`config.mk`:
```
export PLATFORM = ihp-sg13g2
export DESIGN_NAME = spi_frame_monitor
export DESIGN_NICKNAME = d
export VERILOG_FILES = /design/src/rtl/spi_frame_monitor.sv
export SDC_FILE = /design/constraint.sdc
export NUM_CORES = 1
export LEC_CHECK = 0
export BUFFER_PORTS_ARGS = -buffer_cell sg13g2_buf_1
export CAP_MARGIN = 15
export CORE_ASPECT_RATIO = 1.4
export CORE_MARGIN = 20
export CORE_UTILIZATION = 40
export DETAILED_ROUTE_END_ITERATION = 6
export PLACE_DENSITY_LB_ADDON = 0.25
export SETUP_SLACK_MARGIN = 0.2
export SKIP_CTS_REPAIR_TIMING = 1
export SLEW_MARGIN = 20
export SYNTH_ARGS = -nofsm -noshare
export SYNTH_HDL_FRONTEND = slang
export SYNTH_SLANG_ARGS = --single-unit
```
`constraint.sdc`:
```
create_clock -name SPI_SLAVE_CLK -period 1.49 [get_ports SPI_SLAVE_CLK]
set_input_delay 0.0745 -clock SPI_SLAVE_CLK [delete_from_list [all_inputs] [get_ports SPI_SLAVE_CLK]]
set_output_delay 0.0745 -clock SPI_SLAVE_CLK [all_outputs]
set_load 0.01 [all_outputs]
```
`src/rtl/spi_frame_monitor.sv`:
```
// Passive SPI frame monitor: header decode, phase tracking, frame/error statistics.
// Define SPI_FRAME_MON_ADDR_LOG_EN to build header address capture for last_addr.
module spi_frame_monitor #(
  parameter int FCNT_W = 16,
  parameter int ECNT_W = 8
) (
  input  logic              SPI_SLAVE_CLK,
  input  logic              HRESETn,
  input  logic              spi_slave_cs,
  input  logic              spi_slave_mosi,
  input  logic              spi_dummy_len,
  input  logic              clr_stat,
  output logic              frame_done,
  output logic [FCNT_W-1:0] frame_cnt,
  output logic [ECNT_W-1:0] err_cnt,
  output logic [3:0]        last_cmd,
  output logic [11:0]       last_addr,
  output logic [7:0]        last_words,
  output logic [3:0]        err_flags
);

  typedef enum logic [2:0] {
    IDLE  = 3'd0,
    HDR   = 3'd1,
    DUMMY = 3'd2,
    DATA  = 3'd3,
    SKIP  = 3'd4
  } state_t;

  state_t     state_r, state_nxt_s;
  logic [4:0] bit_cnt_r, bit_cnt_nxt_s;
  logic [7:0] word_cnt_r;
  logic [3:0] cmd_r;
  logic       clr_meta_r, clr_sync_r;
  logic       close_s;
  logic [3:0] cmd_now_s;
  logic [3:0] err_new_s;

  function automatic logic cmd_valid(input logic [3:0] cmd);
    case (cmd)
      4'h0, 4'h2, 4'h4, 4'h5: cmd_valid = 1'b1;
      default:                cmd_valid = 1'b0;
    endcase
  endfunction

  function automatic logic cmd_is_read(input logic [3:0] cmd);
    cmd_is_read = (cmd == 4'h0) || (cmd == 4'h2);
  endfunction

  assign close_s   = !spi_slave_cs && (state_r != IDLE);
  // Command as it stands once the bit on this edge is included (used at header bit 3)
  assign cmd_now_s = {cmd_r[3:1], spi_slave_mosi};

  // FSM state and shared bit counter registers
  always_ff @(posedge SPI_SLAVE_CLK or negedge HRESETn) begin
    if (!HRESETn) begin
      state_r   <= IDLE;
      bit_cnt_r <= 5'd0;
    end else begin
      state_r   <= state_nxt_s;
      bit_cnt_r <= bit_cnt_nxt_s;
    end
  end

  // Next state and bit counter; any edge with cs low returns to IDLE
  always_comb begin
    state_nxt_s   = state_r;
    bit_cnt_nxt_s = bit_cnt_r;
    if (!spi_slave_cs) begin
      state_nxt_s   = IDLE;
      bit_cnt_nxt_s = 5'd0;
    end else begin
      case (state_r)
        IDLE: begin
          state_nxt_s   = HDR;
          bit_cnt_nxt_s = 5'd1;
        end
        HDR: begin
          bit_cnt_nxt_s = bit_cnt_r + 5'd1;
          if ((bit_cnt_r == 5'd3) && !cmd_valid(cmd_now_s)) begin
            state_nxt_s = SKIP;
          end else if (bit_cnt_r == 5'd15) begin
            state_nxt_s   = cmd_is_read(cmd_r) ? DUMMY : DATA;
            bit_cnt_nxt_s = 5'd0;
          end else begin
            state_nxt_s = HDR;
          end
        end
        DUMMY: begin
          if (bit_cnt_r == (spi_dummy_len ? 5'd31 : 5'd15)) begin
            state_nxt_s   = DATA;
            bit_cnt_nxt_s = 5'd0;
          end else begin
            bit_cnt_nxt_s = bit_cnt_r + 5'd1;
          end
        end
        DATA:    bit_cnt_nxt_s = bit_cnt_r + 5'd1;
        SKIP:    bit_cnt_nxt_s = bit_cnt_r;
        default: begin
          state_nxt_s   = IDLE;
          bit_cnt_nxt_s = 5'd0;
        end
      endcase
    end
  end

  // Error bits the frame would earn if it closed on this edge
  always_comb begin
    err_new_s = 4'b0000;
    case (state_r)
      HDR:   err_new_s[0] = 1'b1;
      SKIP:  err_new_s[1] = 1'b1;
      DUMMY: err_new_s[3] = 1'b1;
      DATA: begin
        if (cmd_r == 4'h5) begin
          err_new_s[2] = (bit_cnt_r[2:0] != 3'd0);
        end else begin
          err_new_s[2] = (bit_cnt_r != 5'd0);
        end
        err_new_s[3] = (word_cnt_r == 8'd0) && (bit_cnt_r == 5'd0);
      end
      default: err_new_s = 4'b0000;
    endcase
  end

  // Command capture (unreceived bits stay 0) and saturating word count
  always_ff @(posedge SPI_SLAVE_CLK or negedge HRESETn) begin
    if (!HRESETn) begin
      cmd_r      <= 4'h0;
      word_cnt_r <= 8'd0;
    end else if (spi_slave_cs) begin
      if (state_r == IDLE) begin
        cmd_r      <= {spi_slave_mosi, 3'b000};
        word_cnt_r <= 8'd0;
      end else if ((state_r == HDR) && (bit_cnt_r < 5'd4)) begin
        cmd_r[2'd3 - bit_cnt_r[1:0]] <= spi_slave_mosi;
      end else if ((state_r == DATA) && (bit_cnt_r == 5'd31) && (word_cnt_r != 8'hFF)) begin
        word_cnt_r <= word_cnt_r + 8'd1;
      end
    end
  end

  // Two-flop synchroniser for the asynchronous clear request
  always_ff @(posedge SPI_SLAVE_CLK or negedge HRESETn) begin
    if (!HRESETn) begin
      clr_meta_r <= 1'b0;
      clr_sync_r <= 1'b0;
    end else begin
      clr_meta_r <= clr_stat;
      clr_sync_r <= clr_meta_r;
    end
  end

  // Close bookkeeping; clear dominates the counters but not the last-frame info
  always_ff @(posedge SPI_SLAVE_CLK or negedge HRESETn) begin
    if (!HRESETn) begin
      frame_done <= 1'b0;
      frame_cnt  <= {FCNT_W{1'b0}};
      err_cnt    <= {ECNT_W{1'b0}};
      err_flags  <= 4'b0000;
      last_cmd   <= 4'h0;
      last_words <= 8'd0;
    end else begin
      frame_done <= close_s;
      if (close_s) begin
        last_cmd   <= cmd_r;
        last_words <= word_cnt_r;
      end
      if (clr_sync_r) begin
        frame_cnt <= {FCNT_W{1'b0}};
        err_cnt   <= {ECNT_W{1'b0}};
        err_flags <= 4'b0000;
      end else if (close_s) begin
        frame_cnt <= frame_cnt + {{(FCNT_W-1){1'b0}}, 1'b1};
        if (err_new_s != 4'b0000) begin
          if (err_cnt != {ECNT_W{1'b1}}) begin
            err_cnt <= err_cnt + {{(ECNT_W-1){1'b0}}, 1'b1};
          end
          err_flags <= err_flags | err_new_s;
        end
      end
    end
  end

`ifdef SPI_FRAME_MON_ADDR_LOG_EN
  logic [11:0] addr_r;

  // Header address capture; bits ignored in SKIP leave the address at 0
  always_ff @(posedge SPI_SLAVE_CLK or negedge HRESETn) begin
    if (!HRESETn) begin
      addr_r    <= 12'h000;
      last_addr <= 12'h000;
    end else begin
      if (spi_slave_cs && (state_r == IDLE)) begin
        addr_r <= 12'h000;
      end else if (spi_slave_cs && (state_r == HDR) && (bit_cnt_r >= 5'd4)) begin
        addr_r[4'd15 - bit_cnt_r[3:0]] <= spi_slave_mosi;
      end
      if (close_s) begin
        last_addr <= addr_r;
      end
    end
  end
`else
  assign last_addr = 12'h000;
`endif

endmodule
```
==> flow_summary_export.csv, run 1 <==
group,metric,value,unit
outcome,status,"finished with violations",
outcome,violations,"max-fanout violations",
routing,highest_layer,"Metal4",
sta,fin_crit_sh,85.12,%
global_route,grt_max_degree,17,
sta,fanout_violations,1,
cts,htree_levels,4,
worst_setup_path,critPathMaxFanout,6,
worst_hold_path,worstHoldPathCells,2,
power,internal_power,4.052,mW
floorplanning,ios,59,
worst_setup_path,crit_top_cell,"buf_1",
worst_setup_path,path_class,"flop to flop",
floorplanning,die_w,142.5,um
sta,skew,0.009306,ns
final_layout,diodes,0,
routing,drt-vias-per-instance,5.942,
final_layout,layout_commonest_cell,"buf_1",
synth,synth-seq-area-share,52.42,%
placement,place_congestion,0.5126,
cts,clock-sinks,63,
cts,cts_tree,"built",
routing,drcViolationCount,0,
global_route,antenna_found_initial,0,
sta,setup_tns,0,ns
cts,cts_max_path_buffers,2,
worst_setup_path,critPathMaxStageDelay,0.25,ns
job,drv_cap,0,
power,clockPowerShare,45.5,%
sta,setup-violations-final,0,
worst_setup_path,timing.rr.end,"word_cnt_r[0]",
power,combPwrFrac,4.6,%
floorplanning,nWellTaps,0,
global_route,grt_util_all_layers,6.095,%
routing,first_pass_iters,4,
sta,max_freq,788.5,MHz
routing,routed_wirelength,11.07,mm
final_layout,fillCellCount,815,
power,p_sw,0.7348,mW
global_route,grt_pass1_vias,2626,
synth,synthCells,342,
worst_setup_path,reg2reg_slack,0.22,ns
final_layout,drive_gt1_share,8.989,%
sta,slew_headroom,91.13,%
routing,wl_metal3,4.326,mm
synth,synthDistinctLibCells,34,
worst_setup_path,worst_r2r_path_depth,8,
floorplanning,die_h,183.6,um
final_layout,final_cell_mix,"buf_1 (88), dfrbpq_1 (61), nor2_1 (36)",
worst_setup_path,crit_chain,"and4_1 -> nand4_1 -> buf_2 -> nand2_2 -> buf_1 -> buf_1 -> nand3_1 -> o21ai_1",
worst_hold_path,hp-class,"input pin to flop",
synth,synth.top_cell.area_share,52.42,%
routing,vias,2644,
power,peakVddDrop,8225,uV
synth,netlist_area,0.005888,mm2
power,p_seq_share,49.9,%
worst_setup_path,start_kind,"flop",
routing,antenna_left,0,
synth,avgSynthCellArea,17.22,um2
routing,dr.first_iter.drc_count,163,
worst_hold_path,worstHoldStart,"spi_slave_mosi",
worst_setup_path,end_kind,"flop",
cts,path_clk_slew,0.03,ns
synth,synth_seq_cells,63,
routing,wl_metal2,6.449,mm
power,leakagePower,477.6,nW
worst_setup_path,cp_data_required_time,1.65,ns
cts,cts_made_buffers,17,
synth,ys.flop_type,"dfrbpq_1",
worst_setup_path,critPathSlowestCell,"dfrbpq_1",
final_layout,syn_to_final_growth,24.72,%
sta,drv_slew,0,
sta,final-hold-violation-count,0,
synth,ys.warnings.count,1,
floorplanning,start_util,41.17,%
power,p_total,4.787,mW
routing,wl_metal4,294,um
sta,worstMarginPinSlew,0.2225,ns
placement,dp_hpwl,8.598,mm
final_layout,final_nets,452,
worst_setup_path,r2r-start,"word_cnt_r[2]",
cts,cts-root-buf,"buf_8",
global_route,grt-ovfl-total,0,
sta,min_period,1.268,ns
placement,portBuffers,46,
power,p_sw_share,15.35,%
routing,wl_per_cell,24.88,um
worst_setup_path,cp.arrival,1.43,ns
synth,yosysTopAreaCell,"dfrbpq_1",
synth,synth_area_leaders,"dfrbpq_1 (52%), mux2_1 (6.2%), nor2_1 (4.6%), a21oi_1 (3.4%), nand3_1 (3.2%)",
floorplanning,dieArea,0.02616,mm2
sta,hold_ws,0.01498,ns
power,power.density,652.0,mW/mm2
cts,clock_latency,0.29,ns
worst_hold_path,min_to,"cmd_r[3]",
global_route,grt_pass1_wl,17.42,mm
floorplanning,core_area,0.01430,mm2
sta,grt_setup_unrepaired,"yes",
floorplanning,rows,37,
final cells by class:
cell class,instances,area [um2],share of cell area (%)
Sequential cell,63,3090,42.08
Clock buffer,17,749.3,10.21
Timing Repair Buffer,100,814.7,11.09
Multi-Input combinational cell,239,2526,34.40
Inverter,13,70.76,0.9637
Tie cell,12,87.09,1.186
Clock inverter,1,5.443,0.07413
sequential cells by signal, summed over array words and instances (netlist names):
signal,cells
clr_sync_r,1
clr_meta_r,1
frame_cnt,16
word_cnt_r,8
err_flags,4
state_r,3
bit_cnt_r,5
last_cmd,4
last_words,8
frame_done,1
cmd_r,4
err_cnt,8
power by group through the flow:
stage,Sequential [mW],Clock [mW],Combinational (mW)
after global placement,2.41,0,0.205
after floorplan,2.41,0,0.127
after global routing,2.39,2.28,0.246
after CTS,2.39,2.21,0.210
final,2.39,2.18,0.218
after detailed placement,2.41,0,0.208
critical path, delay by kind of cell (launching register included):
| kind | cells | cell delay (ns) |
|---|---|---|
| and+or+nand+nor | 4 | 0.53 |
| buffers and inverters | 3 | 0.30 |
| DFF | 1 | 0.25 |
| AOI/OAI and AO/OA | 1 | 0.05 |
worst max-delay path by stage:
stage                     to           from
2_1_floorplan     err_cnt[5]   bit_cnt_r[4]
5_1_grt        word_cnt_r[0]  word_cnt_r[2]
4_1_cts           err_cnt[0]   bit_cnt_r[1]
3_5_place_dp      err_cnt[0]   bit_cnt_r[1]
3_3_place_gp      err_cnt[0]  word_cnt_r[0]
6_report       word_cnt_r[0]  word_cnt_r[2]
metrics by stage:
step | utilization [%] | setup WS (ns) | cell area [um2] | cells
2_1_floorplan | - | 0.2896 | 5968 | 353
3_3_place_gp | 44.49 | 0.1671 | 6361 | 410
3_5_place_dp | 44.49 | 0.1283 | 6361 | 410
4_1_cts | 49.77 | 0.1110 | 7116 | 428
5_1_grt | 51.35 | 0.1404 | 7343 | 445
6_report | 51.35 | 0.2217 | 7343 | 445
cells in the mapped netlist (4+ instances only):
| cell type | instances |
|---|---|
| buf_1 | 19 |
| a21o_1 | 5 |
| xnor2_1 | 7 |
| nor4_1 | 4 |
| nand2_1 | 14 |
| nor2b_1 | 11 |
| nand4_1 | 13 |
| nand3_1 | 21 |
| and4_1 | 5 |
| mux2_1 | 20 |
| and2_1 | 17 |
| a22oi_1 | 4 |
| xor2_1 | 13 |
| nor2_1 | 37 |
| nand2b_1 | 5 |
| a21oi_1 | 22 |
| dfrbpq_1 | 63 |
| nor3_1 | 11 |
| inv_1 | 13 |
| o21ai_1 | 18 |
metal layers:
layer	vias up	global-route usage, %
Metal5	-	0
Metal4	0	0
Metal3	44	8.551
Metal2	1191	16.73
Metal1	1409	-
kinds of logic (layout without fill, tap and decap cells):
logic type | after synthesis | count (layout) | synth area share, %
multiplexers | 20 | 20 | 6.163
AND/OR/NAND/NOR | 149 | 149 | 22.99
flip-flops | 63 | 63 | 52.42
AO/OA/AOI/OAI | 50 | 50 | 8.226
other | 1 | 12 | 0.1233
buffers and inverters | 39 | 131 | 5.147
XOR/XNOR | 20 | 20 | 4.931
Note: power is estimated with default switching activity, not from simulation.
==> run 2, diff against run 1 <==
RECOVER_POWER = 100   (was not set)
==> run 2 against run 1 <==
The run still ends with max-fanout violations unresolved. Clock-buffer cell count is the same. Flip-flop and latch count is the same. Worst setup slack lost 0.066 ns. Worst hold slack lost 0.0012 ns. Power is essentially flat. First-iteration DRC count grew 6.7%. Clock power is essentially flat. Fmax shrank 4.9%. Combinational power is essentially flat. Critical endpoint is now err_cnt[0]. Highest routed layer unchanged.
==> flow_summary_export.csv, run 2 (synthesis gave the netlist of run 1 again) <==
group,metric,value,unit
cts,cts_max_path_buffers,2,
final_layout,regArea,0.003090,mm2
power,leakagePower,478.9,nW
routing,drt-vias-per-instance,5.964,
sta,min_period,1.334,ns
cts,path_clk_slew,0.03,ns
final_layout,layout_commonest_cell,"buf_1",
worst_setup_path,crit_cells,6,
worst_setup_path,cp.arrival,1.50,ns
global_route,grt_pass1_wl,17.42,mm
worst_setup_path,crit_chain,"nor3_1 -> nand4_1 -> a21o_1 -> buf_1 -> a21oi_1 -> mux2_1",
worst_hold_path,hp-class,"input pin to flop",
cts,clock-sinks,63,
final_layout,largest_reg_flops,16,
final_layout,largest_register,"frame_cnt",
worst_setup_path,r2r-start,"bit_cnt_r[4]",
power,peakVddDrop,8224,uV
floorplanning,die_w,142.5,um
worst_hold_path,worstHoldStart,"spi_slave_mosi",
routing,dr.first_iter.drc_count,174,
routing,routed_wirelength,11.10,mm
worst_hold_path,worstHoldPathCells,2,
cts,htree_levels,4,
global_route,grt_util_all_layers,6.095,%
routing,first_pass_iters,4,
floorplanning,core_area,0.01430,mm2
worst_setup_path,critPathMaxStageDelay,0.22,ns
sta,slew_headroom,91.05,%
placement,dp_hpwl,8.598,mm
worst_setup_path,worst-path-buf-inv,1,
global_route,grt_pass1_vias,2626,
cts,cts_made_buffers,17,
floorplanning,start_util,41.17,%
sta,max_freq,749.6,MHz
worst_setup_path,path_class,"flop to flop",
sta,setup-violations-final,0,
final_layout,final_nets,452,
routing,wl_metal3,4.362,mm
worst_setup_path,cp_data_required_time,1.66,ns
routing,vias,2654,
worst_setup_path,worst_r2r_path_depth,6,
cts,cts-root-buf,"buf_8",
sta,final-hold-violation-count,0,
sta,setup_tns,0,ns
worst_hold_path,min_to,"cmd_r[3]",
worst_setup_path,critPathMaxFanout,8,
final_layout,multi_input_area,0.002506,mm2
sta,fin_crit_sh,89.53,%
global_route,grt-ovfl-total,0,
final_layout,diodes,0,
global_route,grt_max_degree,17,
sta,skew,0.009165,ns
global_route,antenna_found_initial,0,
floorplanning,nWellTaps,0,
sta,grt_setup_unrepaired,"yes",
routing,wl_per_cell,24.94,um
final_layout,fillCellCount,819,
cts,cts_tree,"built",
placement,place_congestion,0.5126,
job,drv_cap,0,
worst_setup_path,end_kind,"flop",
floorplanning,die_h,183.6,um
floorplanning,ios,59,
routing,drcViolationCount,0,
outcome,violations,"max-fanout violations",
worst_setup_path,cp_top_family,"simple AND/OR/NAND/NOR gates",
cts,clock_latency,0.29,ns
final_layout,final_cell_mix,"buf_1 (92), dfrbpq_1 (61), nor2_1 (36)",
final_layout,finish.utilization,51.06,%
final_layout,syn_to_final_growth,24.01,%
power,power.density,655.3,mW/mm2
routing,wl_metal4,265,um
placement,portBuffers,46,
worst_setup_path,timing.rr.end,"err_cnt[0]",
worst_setup_path,start_kind,"flop",
routing,antenna_left,0,
outcome,status,"finished with violations",
floorplanning,dieArea,0.02616,mm2
final_layout,drive_gt1_share,7.191,%
routing,wl_metal2,6.468,mm
worst_setup_path,critPathSlowestCell,"dfrbpq_1",
floorplanning,rows,37,
sta,drv_slew,0,
sta,fanout_violations,1,
sta,worstMarginPinSlew,0.2244,ns
worst_setup_path,reg2reg_slack,0.16,ns
==> run 2: changes by cell type in the layout (fill, tap and decap cells not counted), moves of 2 or more <==
cell / previous run / this run
buf_1: 88 / 92
nor3_2: 2 / 0
nor3_1: 10 / 12
buf_2: 5 / 2
==> run 2: final cells by class <==
cell class              instances  share of cell area, %
flip-flops and latches         63                  42.32
multi-input cells             239                  34.32
repair buffers                100                  10.86
clock buffers                  17                  10.26
tie cells                      12                  1.193
inverters                      13                 0.9692
clock inverters                 1                0.07455
==> run 2: how the worst max path moves through the flow <==
stage | from | endpoint | slack [ns]
floorplan | bit_cnt_r[4] | err_cnt[5] | 0.29
global placement | word_cnt_r[0] | err_cnt[0] | 0.17
detailed placement | bit_cnt_r[1] | err_cnt[0] | 0.13
CTS | bit_cnt_r[1] | err_cnt[0] | 0.11
global route | state_r[2] | word_cnt_r[0] | 0.07
finish | bit_cnt_r[4] | err_cnt[0] | 0.16
==> run 2: per-stage QoR <==
stage               cell area (um2)  power (mW)  cells  setup WS (ns)  hold WS [ns]
finish                         7301       4.784    445         0.1560       0.01381
global route                   7301       4.918    445        0.06598      0.001510
CTS                            7116       4.808    428         0.1110       -0.1424
detailed placement             6361       2.615    410         0.1283        0.1636
global placement               6361       2.611    410         0.1671        0.1649
floorplan                      5968       2.535    353         0.2896        0.1067
==> run 2: worst reg2reg max path: cells and delay by family (launching register included) <==
kind            cells  stage delay [ns]
simple gates        2             0.39
compound gates      2             0.28
flops               1             0.22
mux                 1             0.18
buf+inv             1             0.15
==> run 2: power breakdown <==
group | internal (mW) | switching (mW) | total (mW)
clock | 1.60 | 0.576 | 2.18
sequential | 2.36 | 0.0299 | 2.39
combinational | 0.0862 | 0.129 | 0.215
==> run 2: metal layers <==
metal   track usage [%]  share of wire [%]  vias up
Metal5                0                  0        -
Metal1                -                  -     1413
Metal4                0                2.4        0
Metal2            16.73                 58     1194
Metal3            8.551                 39       47
==> run 3, diff against run 2 <==
CELL_PAD_IN_SITES_DETAIL_PLACEMENT = 0   (was not set)
CELL_PAD_IN_SITES_GLOBAL_PLACEMENT = 2   (was not set)
CORE_UTILIZATION = 38   (was 40)
PLACE_DENSITY_LB_ADDON = 0.1   (was 0.25)
==> run 3 against run 2 <==
The flow still finishes with violations (max-fanout violations). Cell count up 1.1%. Register-to-register slack better by 0.04 ns. Clock skew down 0.0018 ns. Sequential share of layout area about the same. First-iteration DRC count down 10%. Via count down 0.68%. Worst setup slack better by 0.039 ns. Critical endpoint is now err_cnt[2].
==> flow_summary_export.csv, run 3 (synthesis gave the netlist of run 1 again) <==
group,metric,value,unit
final_layout,largest_register,"frame_cnt",
routing,drcViolationCount,0,
final_layout,diodes,0,
power,combPwrFrac,4.5,%
global_route,grt_use_metal2,16.64,%
cts,clock-sinks,63,
final_layout,drive_gt1_share,5.556,%
routing,dr.first_iter.drc_count,156,
final_layout,largest_reg_flops,16,
worst_setup_path,worst_r2r_path_depth,6,
final_layout,final_cell_area,0.007288,mm2
sta,fanout_violations,1,
sta,grt_setup_unrepaired,"yes",
sta,max_freq,772.4,MHz
final_layout,final_nets,457,
placement,place_congestion,0.5359,
sta,setup-violations-final,0,
sta,fin_crit_sh,86.89,%
routing,antenna_left,0,
final_layout,layout_commonest_cell,"buf_1",
routing,wl_metal3,4.879,mm
cts,cts-root-buf,"buf_8",
outcome,status,"finished with violations",
job,drv_cap,0,
sta,worstMarginPinSlew,0.2248,ns
cts,cts_max_path_buffers,2,
final_layout,regArea,0.003086,mm2
cts,htree_levels,4,
global_route,antenna_found_initial,0,
sta,min_period,1.295,ns
worst_setup_path,cp.arrival,1.47,ns
sta,slew_headroom,91.03,%
worst_setup_path,timing.rr.end,"err_cnt[2]",
floorplanning,ios,59,
floorplanning,die_w,145.2,um
worst_setup_path,crit_start,"bit_cnt_r[2]",
power,p_sw_share,15.90,%
cts,path_clk_slew,0.03,ns
power,internal_power,4.050,mW
power,clockPowerShare,45.9,%
global_route,grt_util_all_layers,6.162,%
floorplanning,start_util,39.17,%
global_route,grt_pass1_wl,18.51,mm
floorplanning,core_area,0.01503,mm2
worst_setup_path,path_class,"flop to flop",
power,p_sw,0.7659,mW
global_route,grt-busiest-layer,"Metal2",
final_layout,syn_to_final_growth,23.79,%
cts,clock_latency,0.29,ns
placement,preCtsSetupSlack,0.1518,ns
outcome,violations,"max-fanout violations",
floorplanning,dieArea,0.02719,mm2
routing,wl_per_cell,26.06,um
worst_hold_path,hp-class,"input pin to async pin",
placement,place_area,0.006428,mm2
final_layout,fillCellCount,900,
power,peakVddDrop,6676,uV
floorplanning,die_h,187.3,um
global_route,metal4_usage,0,%
final_layout,finish.utilization,48.49,%
worst_setup_path,end_kind,"flop",
power,p_seq_share,49.6,%
global_route,metal3_usage,8.913,%
sta,setup_tns,0,ns
sta,drv_slew,0,
worst_setup_path,critPathCapture,"err_cnt[2]",
power,leakagePower,519.6,nW
floorplanning,nWellTaps,0,
worst_setup_path,critPathMaxFanout,8,
global_route,grt_max_degree,17,
placement,dp_hpwl,8.971,mm
final_layout,multi_input_area,0.002498,mm2
routing,vias,2636,
global_route,grt_pass1_vias,2749,
routing,wl_metal2,6.746,mm
floorplanning,rows,38,
routing,routed_wirelength,11.73,mm
sta,skew,0.007412,ns
routing,wl_metal4,101,um
cts,cts_made_buffers,17,
routing,drt-vias-per-instance,5.858,
global_route,grt-ovfl-total,0,
routing,first_pass_iters,4,
placement,portBuffers,46,
worst_setup_path,cp_data_required_time,1.66,ns
worst_setup_path,reg2reg_slack,0.20,ns
power,power.density,660.8,mW/mm2
sta,post-route-worst-setup-slack,0.1953,ns
cts,cts_tree,"built",
worst_setup_path,start_kind,"flop",
sta,final-hold-violation-count,0,
worst_setup_path,r2r-start,"bit_cnt_r[2]",
final_layout,final_cell_mix,"buf_1 (100), dfrbpq_1 (63), nor2_1 (37)",
run 3: cell count changes in the layout (fill, tap and decap cells not counted), moves of 2 or more:
cell	previous run	this run
buf_1	92	100
buf_4	3	1
buf_8	3	1
dfrbpq_1	61	63
dfrbpq_2	2	0
run 3: critical path: stages, from the launching register on:
cell,delay (ns)
dfrbpq_1,0.22
nor3_1,0.19
nand4_1,0.18
a21o_1,0.16
buf_2,0.12
a21oi_1,0.11
mux2_1,0.18
run 3: how the worst min path moves through the flow:
stage	from	to	slack (ns)	cells after the start
after floorplan	clr_stat	clr_meta_r	0.11	0
after global placement	clr_stat	clr_meta_r	0.16	1
after detailed placement	clr_stat	clr_meta_r	0.16	1
after CTS	clr_stat	clr_meta_r	-0.15	1
after global routing	spi_slave_cs	state_r[1]	0.13	4
final	HRESETn	frame_cnt[1]	0.12	1
run 3: layout make-up:
class	instances	share of cell area (%)
Clock buffer	17	10.28
Clock inverter	1	0.07468
Inverter	13	0.9709
Multi-Input combinational cell	239	34.28
Sequential cell	63	42.35
Tie cell	12	1.195
Timing Repair Buffer	105	10.85
run 3: metal layers:
layer / share of wire [%] / up-vias
Metal1: - / 1427
Metal2: 58 / 1193
Metal3: 42 / 16
Metal4: 0.86 / 0
Metal5: 0 / -
run 3: power by group through the flow:
| stage | combinational, mW | sequential, mW | clock [mW] |
|---|---|---|---|
| finish | 0.217 | 2.39 | 2.21 |
| global route | 0.243 | 2.39 | 2.32 |
| CTS | 0.215 | 2.39 | 2.25 |
| detailed placement | 0.213 | 2.41 | 0 |
| global placement | 0.213 | 2.41 | 0 |
| floorplan | 0.127 | 2.41 | 0 |
run 3: through the flow:
stage / hold slack (ns) / total power, mW / cells
3_5_place_dp: 0.1588 / 2.621 / 421
3_3_place_gp: 0.1597 / 2.620 / 421
6_report: 0.1169 / 4.816 / 450
5_1_grt: 0.1349 / 4.961 / 450
2_1_floorplan: 0.1067 / 2.535 / 353
4_1_cts: -0.1534 / 4.855 / 439
